### config.mk
export PLATFORM = asap7
export DESIGN_NAME = risc_dmem_master
export DESIGN_NICKNAME = d
export VERILOG_FILES = /design/src/rtl/risc_dmem_master.sv
export SDC_FILE = /design/constraint.sdc
export NUM_CORES = 1
export LEC_CHECK = 0
export BUFFER_PORTS_ARGS = -buffer_cell BUFx2_ASAP7_75t_R
export CAP_MARGIN = 20
export CORE_MARGIN = 1
export CORE_UTILIZATION = 48
export CORNER = WC
export DETAILED_ROUTE_END_ITERATION = 8
export GPL_TIMING_DRIVEN = 0
export PLACE_DENSITY = 0.84
export SYNTH_ARGS = -nofsm -noshare
export SYNTH_HDL_FRONTEND = slang
export SYNTH_SLANG_ARGS = --single-unit
### constraint.sdc
# times in ps, capacitances in fF
create_clock -name clk -period 360 [get_ports clk]
set_input_delay 72 -clock clk [delete_from_list [all_inputs] [get_ports clk]]
set_output_delay 72 -clock clk [all_outputs]
set_load 0.5 [all_outputs]
### src/rtl/risc_dmem_master.sv
// Data-memory bus initiator: sequences one load/store at a time through
// SETUP/ACCESS/HOLD so address and data never move while the memory is writing.
module risc_dmem_master #(
  parameter int AW          = 4,
  parameter int DW          = 8,
  parameter int WAIT_CYCLES = 0
) (
  input  logic          clk,
  input  logic          rst_n,
  input  logic          req_valid,
  output logic          req_ready,
  input  logic          req_store,
  input  logic [AW-1:0] req_addr,
  input  logic [DW-1:0] req_wdata,
  output logic          rsp_valid,
  input  logic          rsp_ready,
  output logic [DW-1:0] rsp_rdata,
  output logic          dmenbl,
  output logic [AW-1:0] dmaddr,
  output logic [DW-1:0] dmdatain,
  output logic          rdwr,
  input  logic [DW-1:0] dmdataout,
  output logic [7:0]    xfer_count
);

  typedef enum logic [2:0] {
    S_IDLE,
    S_SETUP,
    S_ACCESS,
    S_HOLD,
    S_RESP
  } state_t;

  state_t     r_state;
  state_t     w_state_nxt;
  logic       r_store;
  logic [3:0] r_wait;
  logic       w_accept;
  logic       w_access_done;
  logic       w_resp_done;

  assign req_ready = (r_state == S_IDLE);

  always_ff @(posedge clk or negedge rst_n) begin
    if (!rst_n) r_state <= S_IDLE;
    else        r_state <= w_state_nxt;
  end

  always_comb begin
    w_state_nxt   = r_state;
    w_accept      = 1'b0;
    w_access_done = 1'b0;
    w_resp_done   = 1'b0;
    case (r_state)
      S_IDLE: begin
        if (req_valid) begin
          w_accept    = 1'b1;
          w_state_nxt = S_SETUP;
        end
      end
      S_SETUP:  w_state_nxt = S_ACCESS;
      S_ACCESS: begin
        if (r_wait == 4'd0) begin
          w_access_done = 1'b1;
          w_state_nxt   = S_HOLD;
        end
      end
      S_HOLD:   w_state_nxt = S_RESP;
      S_RESP: begin
        if (rsp_ready) begin
          w_resp_done = 1'b1;
          w_state_nxt = S_IDLE;
        end
      end
      default:  w_state_nxt = S_IDLE;
    endcase
  end

  // All bus strobes are registered; dmaddr/dmdatain double as the request
  // latches and only load on accept, when rdwr is already high.
  always_ff @(posedge clk or negedge rst_n) begin
    if (!rst_n) begin
      r_store    <= 1'b0;
      r_wait     <= 4'd0;
      rdwr       <= 1'b1;
      dmenbl     <= 1'b0;
      dmaddr     <= '0;
      dmdatain   <= '0;
      rsp_valid  <= 1'b0;
      rsp_rdata  <= '0;
      xfer_count <= 8'd0;
    end else begin
      if (w_accept) begin
        r_store  <= req_store;
        dmaddr   <= req_addr;
        dmdatain <= req_wdata;
        dmenbl   <= 1'b1;
      end
      if (r_state == S_SETUP) begin
        rdwr   <= ~r_store;
        r_wait <= 4'(WAIT_CYCLES);
      end
      if ((r_state == S_ACCESS) && !w_access_done) begin
        r_wait <= r_wait - 4'd1;
      end
      if (w_access_done) begin
        rdwr <= 1'b1;
        if (!r_store) rsp_rdata <= dmdataout;
      end
      if (r_state == S_HOLD) begin
        dmenbl    <= 1'b0;
        rsp_valid <= 1'b1;
      end
      if (w_resp_done) begin
        rsp_valid  <= 1'b0;
        xfer_count <= xfer_count + 8'd1;
      end
    end
  end

endmodule

### asap7_excerpts/config.mk
# From asap7/config.mk (excerpt)
# The design's config.mk overrides what is set with ?=.
export DONT_USE_CELLS          = *x1p*_ASAP7* *xp*_ASAP7*
export DONT_USE_CELLS          += SDF* ICG*
export MIN_ROUTING_LAYER       ?= M2
export MIN_CLK_ROUTING_LAYER   ?= M4
export MAX_ROUTING_LAYER       ?= M7
### asap7_excerpts/tech.lef
# From asap7/lef/asap7_tech_1x_201209.lef (excerpt)
LAYER M2
  TYPE ROUTING ;
  DIRECTION HORIZONTAL ;
  WIDTH 0.018 ;
  PITCH 0.045 0.036 ;
END M2
LAYER M3
  TYPE ROUTING ;
  DIRECTION VERTICAL ;
  PITCH 0.036 ;
  WIDTH 0.018 ;
END M3
LAYER M4
  TYPE ROUTING ;
  DIRECTION HORIZONTAL ;
  PITCH 0.048 ;
  WIDTH 0.024 ;
END M4
LAYER M5
  TYPE ROUTING ;
  DIRECTION VERTICAL ;
  PITCH 0.048 ;
  WIDTH 0.024 ;
END M5
LAYER M6
  TYPE ROUTING ;
  DIRECTION HORIZONTAL ;
  PITCH 0.064 ;
  WIDTH 0.032 ;
END M6
LAYER M7
  TYPE ROUTING ;
  DIRECTION VERTICAL ;
  PITCH 0.064 ;
  WIDTH 0.032 ;
  TYPE ROUTING ;
  DIRECTION VERTICAL ;
END M7
# From asap7/lef/asap7sc7p5t_28_R_1x_220121a.lef (excerpt)
SITE asap7sc7p5t
  CLASS CORE ;
  SIZE 0.054 BY 0.270 ;
END asap7sc7p5t
### asap7_excerpts/setRC.tcl
# From asap7/setRC.tcl (excerpt)
# kohm/um and fF/um, for estimates until the routed wires are extracted.
set_layer_rc -layer M2 -resistance 4.62311E-02 -capacitance 1.84542E-01
set_layer_rc -layer M3 -resistance 3.63251E-02 -capacitance 1.53955E-01
set_layer_rc -layer M4 -resistance 2.03083E-02 -capacitance 1.89434E-01
set_layer_rc -layer M5 -resistance 1.93005E-02 -capacitance 1.71593E-01
set_layer_rc -layer M6 -resistance 1.18619E-02 -capacitance 1.76146E-01
set_layer_rc -layer M7 -resistance 1.25311E-02 -capacitance 1.47030E-01
set_wire_rc -signal -resistance 3.23151E-02 -capacitance 1.73323E-01
set_wire_rc -clock -resistance 5.13971E-02 -capacitance 1.44549E-01
### asap7_excerpts/cells.lib
/* Excerpt of the cell library that the flow read, with its values unchanged. Cells: for some kinds
   of gate, the type with the most total area after synthesis (run 1). It also covers part of the
   worst setup path after layout (run 1). Some of that path's arcs have their delay table, in full.
   Where several tables fit an arc's edges, the slowest sets its delay; tables that set no delay on
   this path are left out. The other tables are samples, cut to their first index points. All files
   have the units and conditions of the first. Everything else is left out. */
/* asap7/lib/NLDM/asap7sc7p5t_AO_RVT_SS_nldm_211120.lib.gz */
library (asap7sc7p5t_AO_RVT_SS_nldm_211120) {
  delay_model : table_lookup;
  capacitive_load_unit (1,ff);
  leakage_power_unit : "1pW";
  time_unit : "1ps";
  voltage_unit : "1V";
  nom_temperature : 100;
  nom_voltage : 0.63;
  operating_conditions (PVT_0P63V_100C) {
    process : 1;
    temperature : 100;
    voltage : 0.63;
  }
  cell (AO21x1_ASAP7_75t_R) {
    area : 0.08748;
    leakage_power () {
      value : 1595.57;
    }
    pin (Y) {
      direction : output;
      function : "(A1 * A2) + (B)";
    }
    pin (A1) {
      direction : input;
      capacitance : 0.514506;
    }
    pin (A2) {
      direction : input;
      capacitance : 0.528252;
    }
    pin (B) {
      direction : input;
      capacitance : 0.529141;
    }
  }
}
/* asap7/lib/NLDM/asap7sc7p5t_INVBUF_RVT_SS_nldm_220122.lib.gz */
library (asap7sc7p5t_INVBUF_RVT_SS_nldm_211120) {
  lu_table_template (delay_template_7x7_x1) {
    variable_1 : input_net_transition;
    variable_2 : total_output_net_capacitance;
  }
  cell (BUFx3_ASAP7_75t_R) {
    area : 0.08748;
    pin (Y) {
      direction : output;
      function : "A";
      timing () {
        related_pin : "A";
        timing_sense : positive_unate;
        timing_type : combinational;
        cell_rise (delay_template_7x7_x1) {
          index_1 ("5, 10, 20, 40, 80, 160, 320");
          index_2 ("1.44, 2.88, 5.76, 11.52, 23.04, 46.08, 92.16");
          values ( \
            "21.6123, 25.3873, 32.0785, 44.7256, 69.5331, 118.873, 217.384", \
            "23.3848, 27.1437, 33.8478, 46.5008, 71.3093, 120.657, 219.173", \
            "27.1431, 30.8771, 37.5719, 50.2205, 75.0318, 124.384, 222.905", \
            "33.8486, 37.6256, 44.2903, 56.9299, 81.7746, 131.14, 229.669", \
            "43.5504, 47.4832, 54.324, 67.0602, 91.8163, 141.166, 239.709", \
            "57.0291, 61.3566, 68.4197, 81.1013, 105.991, 155.123, 253.688", \
            "75.1665, 80.082, 87.7301, 100.672, 125.284, 174.562, 273.628" \
          );
        }
      }
    }
    pin (A) {
      direction : input;
      capacitance : 0.587707;
    }
  }
  cell (INVx1_ASAP7_75t_R) {
    area : 0.04374;
    leakage_power () {
      value : 707.158;
    }
    pin (Y) {
      direction : output;
      function : "!A";
    }
    pin (A) {
      direction : input;
      capacitance : 0.578766;
    }
  }
}
/* asap7/lib/NLDM/asap7sc7p5t_SEQ_RVT_SS_nldm_220123.lib */
library (asap7sc7p5t_SEQ_RVT_SS_nldm_220123) {
  lu_table_template (delay_template_7x7) {
    variable_1 : input_net_transition;
    variable_2 : total_output_net_capacitance;
  }
  power_lut_template (passive_power_template_7x1) {
    variable_1 : input_transition_time;
  }
  cell (DFFASRHQNx1_ASAP7_75t_R) {
    area : 0.37908;
    leakage_power () {
      value : 4004.39;
    }
    pin (QN) {
      direction : output;
      function : "IQN";
      timing () {
        related_pin : "CLK";
        timing_sense : non_unate;
        timing_type : rising_edge;
        cell_rise (delay_template_7x7) {
          index_1 ("5, 10, 20, 40, 80, 160, 320");
          index_2 ("0.72, 1.44, 2.88, 5.76, 11.52, 23.04, 46.08");
          values ( \
            "75.4111, 83.5419, 97.0244, 119.339, 158.132, 232.379, 380.235", \
            "77.2531, 85.3986, 98.8772, 121.191, 159.987, 234.236, 382.081", \
            "80.9714, 89.1247, 102.605, 124.919, 163.711, 237.961, 385.814", \
            "87.9139, 96.0466, 109.524, 131.846, 170.7, 245.036, 392.446", \
            "98.813, 106.946, 120.426, 142.748, 181.592, 255.913, 403.476", \
            "114.235, 122.371, 135.837, 158.144, 196.988, 271.286, 418.959", \
            "135.732, 143.872, 157.338, 179.663, 218.5, 292.651, 440.443" \
          );
        }
      }
    }
    pin (CLK) {
      direction : input;
      capacitance : 0.433982;
      internal_power () {
        when : "(!D * !RESETN * !SETN * !QN)";
        rise_power (passive_power_template_7x1) {
          index_1 ("5, 10");
          values ( \
            "0.212268, 0.210696" \
          );
        }
      }
    }
    pin (D) {
      direction : input;
      capacitance : 0.527811;
    }
    pin (RESETN) {
      direction : input;
      capacitance : 0.704025;
    }
    pin (SETN) {
      direction : input;
      capacitance : 1.02641;
    }
    ff (IQN,IQNN) {
      clear : "!SETN";
      clocked_on : "CLK";
      next_state : "!D";
      preset : "!RESETN";
    }
  }
}
/* asap7/lib/NLDM/asap7sc7p5t_SIMPLE_RVT_SS_nldm_211120.lib.gz */
library (asap7sc7p5t_SIMPLE_RVT_SS_nldm_211120) {
  lu_table_template (delay_template_7x7_x1) {
    variable_1 : input_net_transition;
    variable_2 : total_output_net_capacitance;
  }
  cell (XNOR2x1_ASAP7_75t_R) {
    area : 0.17496;
    pin (Y) {
      direction : output;
      function : "(A * B) + (!A * !B)";
      timing () {
        related_pin : "B";
        timing_sense : negative_unate;
        timing_type : combinational;
        when : "!A";
        cell_rise (delay_template_7x7_x1) {
          index_1 ("5, 10, 20, 40, 80, 160, 320");
          index_2 ("0.72, 1.44, 2.88, 5.76, 11.52, 23.04, 46.08");
          values ( \
            "14.7388, 19.4558, 28.696, 46.9936, 83.4656, 156.255, 301.836", \
            "16.0648, 20.7886, 30.0846, 48.3892, 84.8596, 157.716, 303.252", \
            "18.6137, 23.3377, 32.6307, 50.9485, 87.4187, 160.209, 305.742", \
            "22.6811, 28.1263, 37.6479, 56.0862, 92.6473, 165.381, 310.882", \
            "28.1517, 34.8393, 46.4189, 66.2079, 102.768, 175.481, 321.024", \
            "35.5473, 43.8451, 58.4673, 82.4853, 123.197, 195.044, 341.561", \
            "45.4114, 56.3098, 74.9241, 105.14, 154.272, 236.759, 383.023" \
          );
        }
      }
    }
    pin (A) {
      direction : input;
      capacitance : 1.3931;
    }
    pin (B) {
      direction : input;
      capacitance : 1.40192;
    }
  }
}
# Word-level counts from Yosys, hierarchy flattened
# Cells that the tools add are included.
[word_totals] ff_bits=39 latch_bits=0 romBits=0 n_memories=0 output_inout_bits=32 input_bits=25 mem_bits_rw=0 elab_cells=48
[classes] n_reduce_logical=10 n_mux=18 n_addsub=2 div_mod_pow=0 bitwise=1 mul=0 magnitude_cmp=0 shift=0 eq_ne=7
[ops] operator="$pmux W3 S5" count=1
[ops] operator="$mux W1" count=12
[ops] operator="$mux W3" count=3
[ops] operator="$add A8 B1 Y8 const B" count=1
[ops] operator="$mux W4" count=2
[ops] operator="$reduce_bool A2 Y1" count=4
[ops] operator="$eq A3 B2 Y1 const B" count=2
[ops] operator="$ne A2 B2 Y1 const B" count=3
[ops] operator="$logic_not A4 Y1" count=1
[ops] operator="$sub A4 B1 Y4 const B" count=1
[ops] operator="$eq A3 B1 Y1 const B" count=1
[ops] operator="$eq A3 B3 Y1 const B" count=1
[ops] operator="$logic_not A3 Y1" count=1
[ops] operator="$reduce_and A3 Y1" count=1
[ops] operator="$reduce_and A2 Y1" count=1
[ops] operator="$logic_and A1 B1 Y1" count=1
[ops] operator="$logic_not A1 Y1" count=1
[ops] operator="$not A1 Y1" count=1

# Depth between registers and ports, before layout
# Gate-level depths: netlist (run 1).
[depth] ltp_word=6 depth_mapped=6 ltp_nobuf=4

# Least setup slack after synthesis (run 1)
# No wires, ideal clock.
[synth_path] path_kind="register to register" start="register r_state[0]" end="register rsp_rdata[6]" stages_incl_launch_ff=7 required_ps=326.0 arrival_time_ps=366.6 path_slack_ps=-40.6 n_path_buf=2 cell_sequence="DFFASRHQNx1 NAND2x1 OR5x1 BUFx3 BUFx3 NAND2x1 OA21x2"
[synth_between] elab_chain_cells=3
[synth_lines] item="start, declared" line="34" text="state_t r_state;"
[synth_lines] item="start signal, assigned" line="46" text="else r_state <= w_state_nxt;"
[synth_lines] item="$eq A3 B2 Y1" line="54" text="case (r_state)"
[synth_lines] item="$mux W1" line="54"
[synth_lines] item="$reduce_and A2 Y1 (no source line)"
[synth_lines] item="end signal, assigned" line="108" text="if (!r_store) rsp_rdata <= dmdataout;"
[synth_lines] item="end, declared" line="17" text="output logic [DW-1:0] rsp_rdata,"
# No other way between the ends.
# A chain may end at the register's enable or synchronous reset.

# Final worst setup path (run 1)
[layout_path] start="register r_state[0]" end="register xfer_count[7]"
[layout_between] elab_chain_cells=2
[layout_lines] item="$eq A3 B3 Y1" line="54"
[layout_lines] item="$mux W1" line="54"
[layout_lines] item="end signal, assigned" line="116" text="xfer_count <= xfer_count + 8'd1;"
[layout_lines] item="end, declared" line="23" text="output logic [7:0] xfer_count"
# No other way between the ends.

# Cells and area after synthesis (run 1), for the excerpt's cell types
[synth_cell_usage] cell_type="DFFASRHQNx1" count=39 total_area_um2=14.784
[synth_cell_usage] cell_type="INVx1" count=39 total_area_um2=1.706
[synth_cell_usage] cell_type="AO21x1" count=18 total_area_um2=1.575
[synth_cell_usage] cell_type="BUFx3" count=3 total_area_um2=0.262
[synth_cell_usage] cell_type="XNOR2x1" count=1 total_area_um2=0.175
[synth_cell_usage] cell_type="types not in the excerpt (21)" count=86 total_area_um2=8.529
[synth_cell_usage] cell_type="all cells" count=186 total_area_um2=27.031

# Worst setup path after layout (run 1), arc by arc
# Loads are pin plus wire capacitance. Wire resistance can move a delay away from a plain table lookup.
[layout_launch] path_kind="register to register" launch_clock_arrival_ps=79.6
[layout_path_arcs] cell_type="DFFASRHQNx1" pins="CLK->QN" edges="rise->rise" wire_delay_in_ps=0.0 in_slew_ps=55.6 load_fF=3.54 arc_delay_ps=118.8 out_arrival_ps=198.4
[layout_path_arcs] cell_type="BUFx3" pins="A->Y" edges="rise->rise" wire_delay_in_ps=0.2 in_slew_ps=72.4 load_fF=2.06 arc_delay_ps=43.3 out_arrival_ps=241.9
[layout_path_arcs] cell_type="NAND2x2" pins="B->Y" edges="rise->fall" wire_delay_in_ps=0.2 in_slew_ps=18.6 load_fF=1.38 arc_delay_ps=13.3 out_arrival_ps=255.4
[layout_path_arcs] cell_type="OR4x1" pins="C->Y" edges="fall->fall" wire_delay_in_ps=0.1 in_slew_ps=13.4 load_fF=1.49 arc_delay_ps=64.1 out_arrival_ps=319.6
[layout_path_arcs] cell_type="OR5x1" pins="D->Y" edges="fall->fall" wire_delay_in_ps=0.2 in_slew_ps=30.6 load_fF=2.14 arc_delay_ps=86.8 out_arrival_ps=406.6
[layout_path_arcs] cell_type="XNOR2x1" pins="B->Y" edges="fall->rise" wire_delay_in_ps=0.2 in_slew_ps=42.5 load_fF=0.70 arc_delay_ps=22.9 out_arrival_ps=429.6
[layout_path_end] arrival_time_ps=429.7 required_ps=418.5 path_slack_ps=-11.2

==> load_flow_metrics.sql, run 1 <==
INSERT INTO impl_metrics (metric_group, metric, value, unit) VALUES
('layout', 'finalNonFillerCells', '353', ''),
('sta', 'fmax', '2690', 'MHz'),
('logic_synthesis', 'syn_area', '27.0', 'sq um'),
('sta', 'setup_viol_count_final', '4', ''),
('cts', 'clock_tree.root_cell', 'BUFx2', ''),
('floorplanning', 'die_area', '90.3', 'sq um'),
('logic_synthesis', 'ys.warnings.count', '1', ''),
('min_path', 'holdCritStartpoint', 'req_wdata[1]', ''),
('outcome', 'failing_checks', 'setup timing', ''),
('sta', 'timing_hold_violations_final', '0', ''),
('worst_setup_path', 'critical_path.startpoint_type', 'flop', ''),
('sta', 'setup_ws', '-11.2', 'ps'),
('worst_setup_path', 'timing.reg2reg.worst_path_depth', '5', ''),
('layout', 'area_growth', '35.3', '%'),
('routing', 'totalWireLength', '495', 'microns'),
('sta', 'slew_headroom', '0.178', ''),
('sta', 'tightestPinTransition', '263', 'ps'),
('layout', 'post_route_cells_drive_above_1_share', '0.381', ''),
('place', 'place.port_buffers', '56', ''),
('cts', 'cts-htree-levels', '2', ''),
('cts', 'later_pin_clock_latency_in_the_skew_report', '81', 'ps'),
('routing', 'routedWlPerCell', '1.40', 'microns'),
('place', 'placedCellCount', '334', ''),
('floorplanning', 'floorplan.initialDensity', '0.498', ''),
('sta', 'finClkSkew', '9.53', 'ps'),
('grt', 'globalRoute.totalOverflow', '0', ''),
('routing', 'drtIter0Drc', '40', ''),
('worst_setup_path', 'worstPathRequired', '418', 'ps'),
('place', 'gp_congestion', '0.516', ''),
('sta', 'hold-worst-slack', '12.3', 'ps'),
('grt', 'gr-max-usage-layer', 'M3', ''),
('floorplanning', 'die_height', '9.50', 'microns'),
('cts', 'tritoncts', 'built', ''),
('grt', 'grt_util_m2', '0.134', ''),
('layout', 'num_antenna_cells', '0', ''),
('logic_synthesis', 'dominant_register_cell_in_the_synthesized_netlist', 'DFFASRHQNx1', ''),
('worst_setup_path', 'cp-startpoint', 'r_state[0]$_DFFE_PN0P_', ''),
('place', 'hpwlAfterDp', '366', 'microns'),
('logic_synthesis', 'synth_async_sr_flop_share', '1.00', ''),
('sta', 'post-route-min-period', '371', 'ps'),
('grt', 'grt_start_max_net_pins', '40', ''),
('grt', 'global_route.usage.total', '0.0701', ''),
('floorplanning', 'floorplan.io_pins', '57', ''),
('routing', 'drc_errors', '0', ''),
('pwr', 'power.density', '13500', 'mW/mm^2'),
('worst_setup_path', 'critical_path.reg2reg.startpoint', 'r_state[0]$_DFFE_PN0P_', ''),
('pwr', 'worst_ir_drop_on_vdd', '3.41', 'mV'),
('sta', 'rsz0062_at_grt', 'yes', ''),
('worst_setup_path', 'worst-r2r-setup-slack', '-11', 'ps'),
('grt', 'first_global_vias', '1932', ''),
('cts', 'numClockSinks', '39', ''),
('pwr', 'p_leak', '0.334', 'uW'),
('logic_synthesis', 'netlist-cell-type-count', '26', ''),
('cts', 'cts_made_buffers', '5', ''),
('cts', 'clkSlewWorstSetupHoldPaths', '58', 'ps'),
('layout', 'most_frequent_cells_in_the_layout', 'BUFx2 (71), INVx1 (39), DFFASRHQNx1 (39), TIEHIx1 (39), AO21x1 (18)', ''),
('floorplanning', 'core_area', '54.3', 'sq um'),
('sta', 'layout_worst_path_cycle_share', '1.03', ''),
('floorplanning', 'horizontal_die_dimension', '9.50', 'microns'),
('worst_setup_path', 'arrival', '430', 'ps'),
('layout', 'share_of_the_core_filled_with_cells', '0.673', ''),
('logic_synthesis', 'synth.ff_latch_count', '39', ''),
('logic_synthesis', 'postSynthAreaPerCell', '0.145', 'sq um'),
('min_path', 'min-delay-path-class', 'in2reg', ''),
('logic_synthesis', 'synthesis.instances', '186', ''),
('grt', 'use_m4', '0.0331', ''),
('worst_setup_path', 'path_max_fanout', '5', ''),
('worst_setup_path', 'critical_path.endpoint_type', 'flop', ''),
('layout', 'num-nets-final', '323', ''),
('outcome', 'run_status', 'complete, but fails checks', ''),
('worst_setup_path', 'setup.worst_path.class', 'reg2reg', '');
[cell type report]
cell class	instances	area, sq um
inverters	39	1.71
tie cells	39	1.71
flip-flops and latches	39	14.8
plain buffers	6	0.612
clock buffers	7	0.744
well taps	54	1.57
fillers	305	17.8
multi-input cells	99	10.3
repair buffers	69	5.10
clock inverters	1	0.0729
[routing by layer]
layer,share of wire,vias to the layer above,wire length (microns)
M1,-,761,-
M2,0.32,1018,157
M3,0.50,141,247
M4,0.12,39,61
M5,0.059,0,29
M6,0,0,0
M7,0,-,0
[power by group]
part	switching [uW]	internal, uW
logic	104	137
registers	33.9	156
clock network	32.3	28.5
total	170	322
[sequential cells by signal, indices dropped and copies added, names as in the netlist]
signal / cells
r_state: 3
xfer_count: 8
dmenbl: 1
rsp_valid: 1
rdwr: 1
rsp_rdata: 8
dmaddr: 4
r_wait: 4
dmdatain: 8
r_store: 1
[through the flow]
stage / cell area [sq um] / TNS [ps]
5_1_grt: 36.6 / -106
2_1_floorplan: 29.0 / -28.3
3_3_place_gp: 34.7 / -167
3_5_place_dp: 34.7 / -248
4_1_cts: 35.9 / -16.9
6_report: 36.6 / -19.6
[cell families after synthesis]
| family | share of synthesized area |
|---|---|
| other | 0.00162 |
| DFF | 0.547 |
| and+or+nand+nor | 0.190 |
| xor gates and xnor gates | 0.0361 |
| buffers and inverters | 0.0890 |
| AOI/OAI and AO/OA | 0.136 |
[critical path: stages (launching register included)]
cell	delay, ps
DFFASRHQNx1	119
BUFx3	43
NAND2x2	13
OR4x1	64
OR5x1	87
XNOR2x1	23
[worst paths after layout]
kind | endpoint
max in group asynchronous | rdwr$_DFFE_PN1P_
worst max register to register | xfer_count[7]$_DFFE_PN0P_
worst max-delay path | xfer_count[7]$_DFFE_PN0P_
worst min-delay path | dmdatain[1]$_DFFE_PN0P_
min in group asynchronous | xfer_count[2]$_DFFE_PN0P_
worst min register to register | xfer_count[5]$_DFFE_PN0P_
[timing repair]
item,4_1_cts,5_1_grt
gates resized for setup,2,8
pin swaps,8,5
hold buffers,0,0
setup buffers,9,3
setup endpoints to repair,25,16
cloned,0,1
[cell usage after synthesis, types with 2 or more instances]
cell / n / area, sq um
XNOR2x2: 5 / 0.802
BUFx2: 4 / 0.292
OAI21x1: 2 / 0.233
NAND2x1: 14 / 1.22
INVx1: 39 / 1.71
OR5x1: 2 / 0.233
AND2x2: 2 / 0.175
AND3x1: 6 / 0.525
AO21x1: 18 / 1.57
DFFASRHQNx1: 39 / 14.8
OR3x1: 7 / 0.612
OR4x1: 3 / 0.306
NOR2x1: 18 / 1.57
BUFx3: 3 / 0.262
OA21x2: 13 / 1.33
Note: power is estimated with default switching activity, not from simulation.
==> run 2, diff against run 1 <==
Settings changed: ABC_AREA set to 1, CORE_UTILIZATION 48 to 49, PLACE_DENSITY 0.84 to 0.85.
==> run 2 against run 1 <==
The run still ends with setup timing unresolved. Die area grew 5.3%. Wire length grew 4.4%. Combinational power grew 6%. Final area grew 5.8%. Utilization shrank 1.0 points. Non-clock buffer count is the same. Maximum frequency shrank 2.9%. Worst setup slack lost 11 ps. Synthesized cell count grew 3.8%.
==> load_flow_metrics.sql, run 2 <==
INSERT INTO impl_metrics (metric_group, metric, value, unit) VALUES
('routing', 'totalWireLength', '517', 'microns'),
('logic_synthesis', 'synth.ff_latch_count', '39', ''),
('routing', 'viasPerCell', '5.58', ''),
('logic_synthesis', 'syn_area', '29.5', 'sq um'),
('cts', 'clkSlewWorstSetupHoldPaths', '52', 'ps'),
('logic_synthesis', 'synthAdderAreaFrac', '0', ''),
('sta', 'layout_worst_path_cycle_share', '1.06', ''),
('floorplanning', 'core_area', '58.4', 'sq um'),
('place', 'placedCellCount', '343', ''),
('logic_synthesis', 'dominant_register_cell_in_the_synthesized_netlist', 'DFFASRHQNx1', ''),
('pwr', 'power.density', '12200', 'mW/mm^2'),
('logic_synthesis', 'synth_xor_xnor_area_share', '0.0272', ''),
('grt', 'global_route.usage.total', '0.0687', ''),
('pwr', 'post-layout-total-power', '472', 'uW'),
('logic_synthesis', 'synth_top_cells_by_count', 'DFFASRHQNx1 (39), INVx1 (36), OAI21x1 (24), AND3x1 (15), INVx2 (12)', ''),
('job', 'maxCapViolations', '0', ''),
('worst_setup_path', 'crit_path_cell_trace', 'NAND2x2 -> NOR2x2 -> BUFx12f -> BUFx6f', ''),
('layout', 'post_route_cells_drive_above_1_share', '0.416', ''),
('logic_synthesis', 'synthDominantCellAreaShare', '0.502', ''),
('floorplanning', 'die_height', '9.75', 'microns'),
('worst_setup_path', 'worst-r2r-setup-slack', '6', 'ps'),
('grt', 'grt_util_m2', '0.139', ''),
('sta', 'setup_viol_count_final', '1', ''),
('worst_setup_path', 'cp_num_buf_inv', '2', ''),
('routing', 'detailroute.via_count', '2042', ''),
('layout', 'area_growth', '31.4', '%'),
('logic_synthesis', 'synth-seq-area-share', '0.502', ''),
('pwr', 'power.share.switching', '0.391', ''),
('routing', 'drtIter0Drc', '50', ''),
('sta', 'tns', '-22.2', 'ps'),
('min_path', 'min-delay-path-class', 'in2reg', ''),
('logic_synthesis', 'main_combinational_cell_family_by_area_after_synthesis', 'simple AND/OR/NAND/NOR gates', ''),
('layout', 'most_frequent_cells_in_the_layout', 'BUFx2 (74), DFFASRHQNx1 (39), TIEHIx1 (39), INVx1 (36), OAI21x1 (24)', ''),
('routing', 'drc_errors', '0', ''),
('sta', 'setup_ws', '-22.2', 'ps'),
('logic_synthesis', 'synth_area_leader_cell', 'DFFASRHQNx1', ''),
('pwr', 'sequential_power_share', '0.361', ''),
('routing', 'drt_pass1_iterations', '2', ''),
('worst_setup_path', 'worst_path_dominant_cell_family', 'flip-flops', ''),
('sta', 'number_of_slew_limit_violations_in_the_final_report', '0', ''),
('place', 'place.port_buffers', '56', ''),
('worst_setup_path', 'arrival', '310', 'ps'),
('sta', 'timing_hold_violations_final', '0', ''),
('sta', 'tightestPinTransition', '269', 'ps'),
('logic_synthesis', 'postSynthAreaPerCell', '0.153', 'sq um'),
('cts', 'later_pin_clock_latency_in_the_skew_report', '79', 'ps'),
('logic_synthesis', 'synthesis.instances', '193', ''),
('floorplanning', 'floorplan.initialDensity', '0.505', ''),
('sta', 'fmax', '2620', 'MHz'),
('cts', 'tritoncts', 'built', ''),
('cts', 'cts_buffer_depth', '2', ''),
('grt', 'use_m3', '0.142', ''),
('sta', 'rsz0062_at_grt', 'yes', ''),
('floorplanning', 'horizontal_die_dimension', '9.75', 'microns'),
('floorplanning', 'floorplan.io_pins', '57', ''),
('cts', 'numClockSinks', '39', ''),
('logic_synthesis', 'yosys.area_share.simple', '0.197', ''),
('cts', 'cts_made_buffers', '5', ''),
('layout', 'multi_input_gate_area_in_the_final_layout', '11.8', 'sq um'),
('outcome', 'run_status', 'complete, but fails checks', ''),
('cts', 'cts-htree-levels', '2', ''),
('outcome', 'failing_checks', 'setup timing', ''),
('worst_setup_path', 'worstPathRequired', '288', 'ps'),
('sta', 'post-route-min-period', '382', 'ps'),
('sta', 'finClkSkew', '8.12', 'ps'),
('worst_setup_path', 'setup.worst_path.class', 'reg2out', ''),
('routing', 'routedWlPerCell', '1.41', 'microns'),
('pwr', 'combinationalPowerShare', '0.543', ''),
('grt', 'gr-max-usage-layer', 'M3', ''),
('grt', 'use_m4', '0.0253', ''),
('worst_setup_path', 'critical_path.endpoint_type', 'output port', ''),
('cts', 'clock_tree.root_cell', 'BUFx2', ''),
('grt', 'global_route_wire_length_before_repair', '857', 'microns'),
('logic_synthesis', 'yosysMostFrequentCell', 'DFFASRHQNx1', ''),
('layout', 'num_antenna_cells', '0', ''),
('worst_setup_path', 'critical_path.startpoint_type', 'flop', ''),
('layout', 'most_common_library_cell_in_the_layout_ignoring_fill_and_taps', 'BUFx2', ''),
('layout', 'area.sequential', '14.8', 'sq um'),
('worst_setup_path', 'path_max_fanout', '2', ''),
('sta', 'slew_headroom', '0.159', ''),
('logic_synthesis', 'ys.warnings.count', '1', ''),
('grt', 'first_global_vias', '1946', ''),
('grt', 'globalRoute.totalOverflow', '0', ''),
('pwr', 'switching_power', '185', 'uW'),
('worst_setup_path', 'cell_at_the_slowest_stage_of_the_critical_path', 'DFFASRHQNx1', ''),
('place', 'hpwlAfterDp', '386', 'microns'),
('floorplanning', 'die_area', '95.1', 'sq um'),
('layout', 'layout.filler_cells', '331', ''),
('layout', 'finalNonFillerCells', '366', ''),
('logic_synthesis', 'cell_types_with_the_largest_area_share_after_synthesis', 'DFFASRHQNx1 (50%), OAI21x1 (9.5%), INVx1 (5.3%)', ''),
('pwr', 'power.internal', '287', 'uW'),
('logic_synthesis', 'synth_async_sr_flop_share', '1.00', ''),
('floorplanning', 'num_rows', '28', ''),
('layout', 'num-nets-final', '335', ''),
('layout', 'share_of_the_core_filled_with_cells', '0.663', ''),
('pwr', 'worst_ir_drop_on_vdd', '3.01', 'mV'),
('logic_synthesis', 'netlist-cell-type-count', '27', ''),
('grt', 'grt_start_max_net_pins', '40', ''),
('worst_setup_path', 'timing.critical_path.slowest_cell_delay', '119', 'ps'),
('routing', 'postRouteAntennaNets', '0', ''),
('pwr', 'p_leak', '0.376', 'uW'),
('layout', 'largestRegisters', 'dmdatain (8), rsp_rdata (8), xfer_count (8)', ''),
('logic_synthesis', 'synth-compound-area-share', '0.170', ''),
('place', 'gp_congestion', '0.506', ''),
('pwr', 'power_frac_clock', '0.096', '');
-- run 2: what timing repair did --
| item | CTS | global route |
|---|---|---|
| gates cloned | 0 | 1 |
| setup endpoints to repair | 21 | 26 |
| setup buffers | 9 | 5 |
| resized for setup | 2 | 3 |
| endpoints found under the hold margin | 0 | 1 |
| hold buffers | 0 | 1 |
| pin swaps | 3 | 2 |
-- run 2: final cells by class --
type / instances / area share
multi-input combinational: 101 / 0.304
sequential: 39 / 0.382
buffer: 4 / 0.0166
clock buffer: 6 / 0.0113
tie: 39 / 0.0441
timing repair buffer: 71 / 0.136
tap: 56 / 0.0422
clock inverter: 1 / 0.00188
inverter: 49 / 0.0614
-- run 2: path summary, 6_finish.rpt --
check,from,end,cells after the start
worst max-delay path,r_state[2]$_DFFE_PN0P_,req_ready,4
worst min-delay path,dmdataout[2],rsp_rdata[2]$_DFFE_PN0P_,3
worst max register to register,r_state[0]$_DFFE_PN0P_,dmdatain[4]$_DFFE_PN0P_,6
worst min register to register,r_wait[3]$_DFFE_PN0P_,r_wait[3]$_DFFE_PN0P_,1
max in group asynchronous,rst_n,rdwr$_DFFE_PN1P_,1
min in group asynchronous,rst_n,rsp_rdata[0]$_DFFE_PN0P_,1
-- run 2: stage by stage --
step / cell area [sq um] / hold WS [ps] / worst slack, ps
floorplan: 31.1 / 29.2 / 8.16
CTS: 38.1 / 0.736 / -24.3
global route: 38.7 / 3.13 / -36.6
detailed placement: 36.8 / 83.0 / -11.4
global placement: 36.8 / 80.1 / -9.53
finish: 38.7 / 9.96 / -22.2
-- run 2: worst reg2reg max path: stages (launching register included) --
cell	delay, ps
DFFASRHQNx1	114
NAND2x2	36
NOR2x2	28
BUFx2	47
NAND2x2	31
BUFx6f	38
AO21x2	36
-- run 2: cells by family after synthesis --
kind of cell,count (synthesis)
buffers and inverters,53
xor gates and xnor gates,5
other,1
AOI/OAI and AO/OA,45
and+or+nand+nor,50
DFF,39
-- run 2: per-layer routing --
| metal | share of wire | vias to the layer above | wire (microns) |
|---|---|---|---|
| M4 | 0.089 | 37 | 46 |
| M7 | 0 | - | 0 |
| M5 | 0.052 | 0 | 27 |
| M1 | - | 785 | - |
| M6 | 0 | 0 | 0 |
| M3 | 0.51 | 108 | 263 |
| M2 | 0.35 | 1112 | 179 |
-- run 2: power groups by stage --
stage	clock network [uW]	registers, uW	logic (uW)
6_report	45.2	171	256
5_1_grt	48.7	173	271
4_1_cts	46.2	171	250
3_5_place_dp	0	179	230
3_3_place_gp	0	178	227
2_1_floorplan	0	177	171
==> run 3, diff against run 2 <==
Settings changed: ABC_AREA 1 to unset, CORE_UTILIZATION 49 to 45, PLACE_DENSITY 0.85 to 0.8.
==> run 3 against run 2 <==
The flow still finishes with violations (setup timing). Combinational power increased by 4%. Clock power grew 26%. Critical path depth is 2 higher. First-iteration DRC count grew 10%. Final area shrank 2.7%. Non-clock buffer count increased by 6. Critical endpoint is now xfer_count[7]$_DFFE_PN0P_. Total power is 8.4% higher. Register-to-register slack worse by 15 ps. Sequential power grew 11%. Sequential cell count unchanged.
==> load_flow_metrics.sql, run 3 (synthesis results as in run 1) <==
INSERT INTO impl_metrics (metric_group, metric, value, unit) VALUES
('outcome', 'run_status', 'complete, but fails checks', ''),
('outcome', 'failing_checks', 'setup timing', ''),
('layout', 'layout.filler_cells', '309', ''),
('floorplanning', 'core_area', '58.4', 'sq um'),
('layout', 'most_frequent_cells_in_the_layout', 'BUFx2 (71), DFFASRHQNx1 (39), TIEHIx1 (39), INVx1 (37)', ''),
('sta', 'rsz0062_at_grt', 'yes', ''),
('routing', 'postRouteAntennaNets', '0', ''),
('sta', 'post-route-min-period', '369', 'ps'),
('pwr', 'worst_ir_drop_on_vdd', '3.16', 'mV'),
('sta', 'fmax', '2710', 'MHz'),
('layout', 'post_route_cells_drive_above_1_share', '0.393', ''),
('layout', 'num-nets-final', '329', ''),
('cts', 'clock_tree.root_cell', 'BUFx2', ''),
('sta', 'setup_ws', '-9.20', 'ps'),
('worst_setup_path', 'crit_path_cell_trace', 'BUFx6f -> BUFx6f -> NAND2x2 -> OR4x1 -> OR5x1 -> XNOR2x1', ''),
('sta', 'timing_hold_violations_final', '0', ''),
('place', 'place.port_buffers', '56', ''),
('routing', 'viasPerCell', '5.49', ''),
('place', 'placedCellCount', '336', ''),
('floorplanning', 'die_area', '95.1', 'sq um'),
('cts', 'tritoncts', 'built', ''),
('grt', 'grt_start_max_net_pins', '40', ''),
('floorplanning', 'floorplan.initialDensity', '0.463', ''),
('worst_setup_path', 'path_max_fanout', '3', ''),
('sta', 'tns', '-39.3', 'ps'),
('routing', 'drt_pass1_iterations', '2', ''),
('cts', 'numClockSinks', '39', ''),
('worst_setup_path', 'crit_path_frequent_cell', 'BUFx6f', ''),
('layout', 'area.sequential', '14.8', 'sq um'),
('pwr', 'p_leak', '0.362', 'uW'),
('layout', 'finalNonFillerCells', '361', ''),
('worst_setup_path', 'critical_path.endpoint_type', 'flop', ''),
('worst_setup_path', 'setup.worst_path.class', 'reg2reg', ''),
('pwr', 'power.density', '13600', 'mW/mm^2'),
('sta', 'finClkSkew', '9.34', 'ps'),
('routing', 'drc_errors', '0', ''),
('layout', 'multi_input_gate_area_in_the_final_layout', '10.2', 'sq um'),
('grt', 'globalRoute.totalOverflow', '0', ''),
('floorplanning', 'horizontal_die_dimension', '9.75', 'microns'),
('routing', 'totalWireLength', '502', 'microns'),
('worst_setup_path', 'cell_at_the_slowest_stage_of_the_critical_path', 'DFFASRHQNx1', ''),
('grt', 'first_global_vias', '1951', ''),
('layout', 'area_growth', '39.3', '%'),
('routing', 'routedWlPerCell', '1.39', 'microns'),
('routing', 'drtIter0Drc', '55', ''),
('routing', 'detailroute.via_count', '1981', ''),
('pwr', 'post-layout-total-power', '512', 'uW'),
('floorplanning', 'die_height', '9.75', 'microns'),
('sta', 'setup_viol_count_final', '12', ''),
('worst_setup_path', 'arrival', '421', 'ps'),
('layout', 'share_of_the_core_filled_with_cells', '0.645', ''),
('worst_setup_path', 'worst_path_dominant_cell_family', 'simple AND/OR/NAND/NOR gates', ''),
('cts', 'cts_made_buffers', '5', ''),
('worst_setup_path', 'critical_path.startpoint_type', 'flop', ''),
('worst_setup_path', 'cp_num_buf_inv', '2', ''),
('cts', 'cts_buffer_depth', '2', ''),
('sta', 'slew_headroom', '0.176', ''),
('floorplanning', 'num_rows', '28', ''),
('sta', 'layout_worst_path_cycle_share', '1.03', ''),
('min_path', 'min-delay-path-class', 'in2reg', ''),
('layout', 'largestRegisters', 'dmdatain (8), rsp_rdata (8), xfer_count (8)', ''),
('worst_setup_path', 'timing.critical_path.slowest_cell_delay', '101', 'ps'),
('place', 'gp_congestion', '0.509', ''),
('cts', 'later_pin_clock_latency_in_the_skew_report', '81', 'ps'),
('worst_setup_path', 'worstPathRequired', '412', 'ps'),
('cts', 'cts-htree-levels', '2', ''),
('cts', 'clkSlewWorstSetupHoldPaths', '61', 'ps'),
('place', 'hpwlAfterDp', '363', 'microns'),
('grt', 'global_route.usage.total', '0.0679', ''),
('grt', 'global_route_wire_length_before_repair', '857', 'microns'),
('job', 'maxCapViolations', '0', ''),
('layout', 'most_common_library_cell_in_the_layout_ignoring_fill_and_taps', 'BUFx2', ''),
('cts', 'cts.hold.buffers_added', '0', ''),
('sta', 'number_of_slew_limit_violations_in_the_final_report', '0', ''),
('floorplanning', 'floorplan.io_pins', '57', ''),
('layout', 'num_antenna_cells', '0', ''),
('sta', 'tightestPinTransition', '264', 'ps');
-- run 3: final timing paths --
check	end	slack, ps	cells past startpoint	from
max	xfer_count[7]$_DFFE_PN0P_	-9	6	r_state[0]$_DFFE_PN0P_
min	dmdatain[2]$_DFFE_PN0P_	11	2	req_wdata[2]
max reg2reg	xfer_count[7]$_DFFE_PN0P_	-9	6	r_state[0]$_DFFE_PN0P_
min reg2reg	xfer_count[5]$_DFFE_PN0P_	95	1	xfer_count[5]$_DFFE_PN0P_
max in group asynchronous	rdwr$_DFFE_PN1P_	210	1	rst_n
min in group asynchronous	xfer_count[3]$_DFFE_PN0P_	33	1	rst_n
-- run 3: worst reg2reg max path, stage delays in order, from the launching register on --
cell and delay (ps):
DFFASRHQNx1 101, BUFx6f 33, BUFx6f 24, NAND2x2 12
OR4x1 62, OR5x1 86, XNOR2x1 23
-- run 3: layout make-up --
cell class	instances	share of cell area
clock inverter	2	0.00465
buffer	7	0.0244
inverter	39	0.0461
multi-input combinational	99	0.271
sequential	39	0.393
clock buffer	6	0.0151
tap	56	0.0434
timing repair buffer	74	0.158
tie	39	0.0453
-- run 3: what timing repair did --
action / CTS / global route
resized for setup: 9 / 5
setup buffers: 16 / 2
endpoints found under the setup margin: 24 / 20
pin swaps: 8 / 4
-- run 3: through the flow --
stage	hold WS, ps	area, sq um	worst slack, ps
2_1_floorplan	29.2	29.0	-11.8
3_3_place_gp	96.4	34.7	-30.5
3_5_place_dp	96.8	34.7	-31.2
4_1_cts	8.22	37.3	-10.6
5_1_grt	4.83	37.7	-20.6
6_report	10.9	37.7	-9.20
-- run 3: where the power goes --
part | internal, uW | switching (uW) | leakage, uW
clock | 22.8 | 34.3 | 0.0118
sequential | 156 | 32.7 | 0.0934
combinational | 156 | 109 | 0.257
total | 336 | 176 | 0.362
-- run 3: per-layer routing --
metal | wire length [microns] | GRT usage
M3 | 246 | 0.133
M2 | 182 | 0.143
M6 | 0 | 0
M4 | 43 | 0.0257
M5 | 30 | 0.0312
M7 | 0 | 0
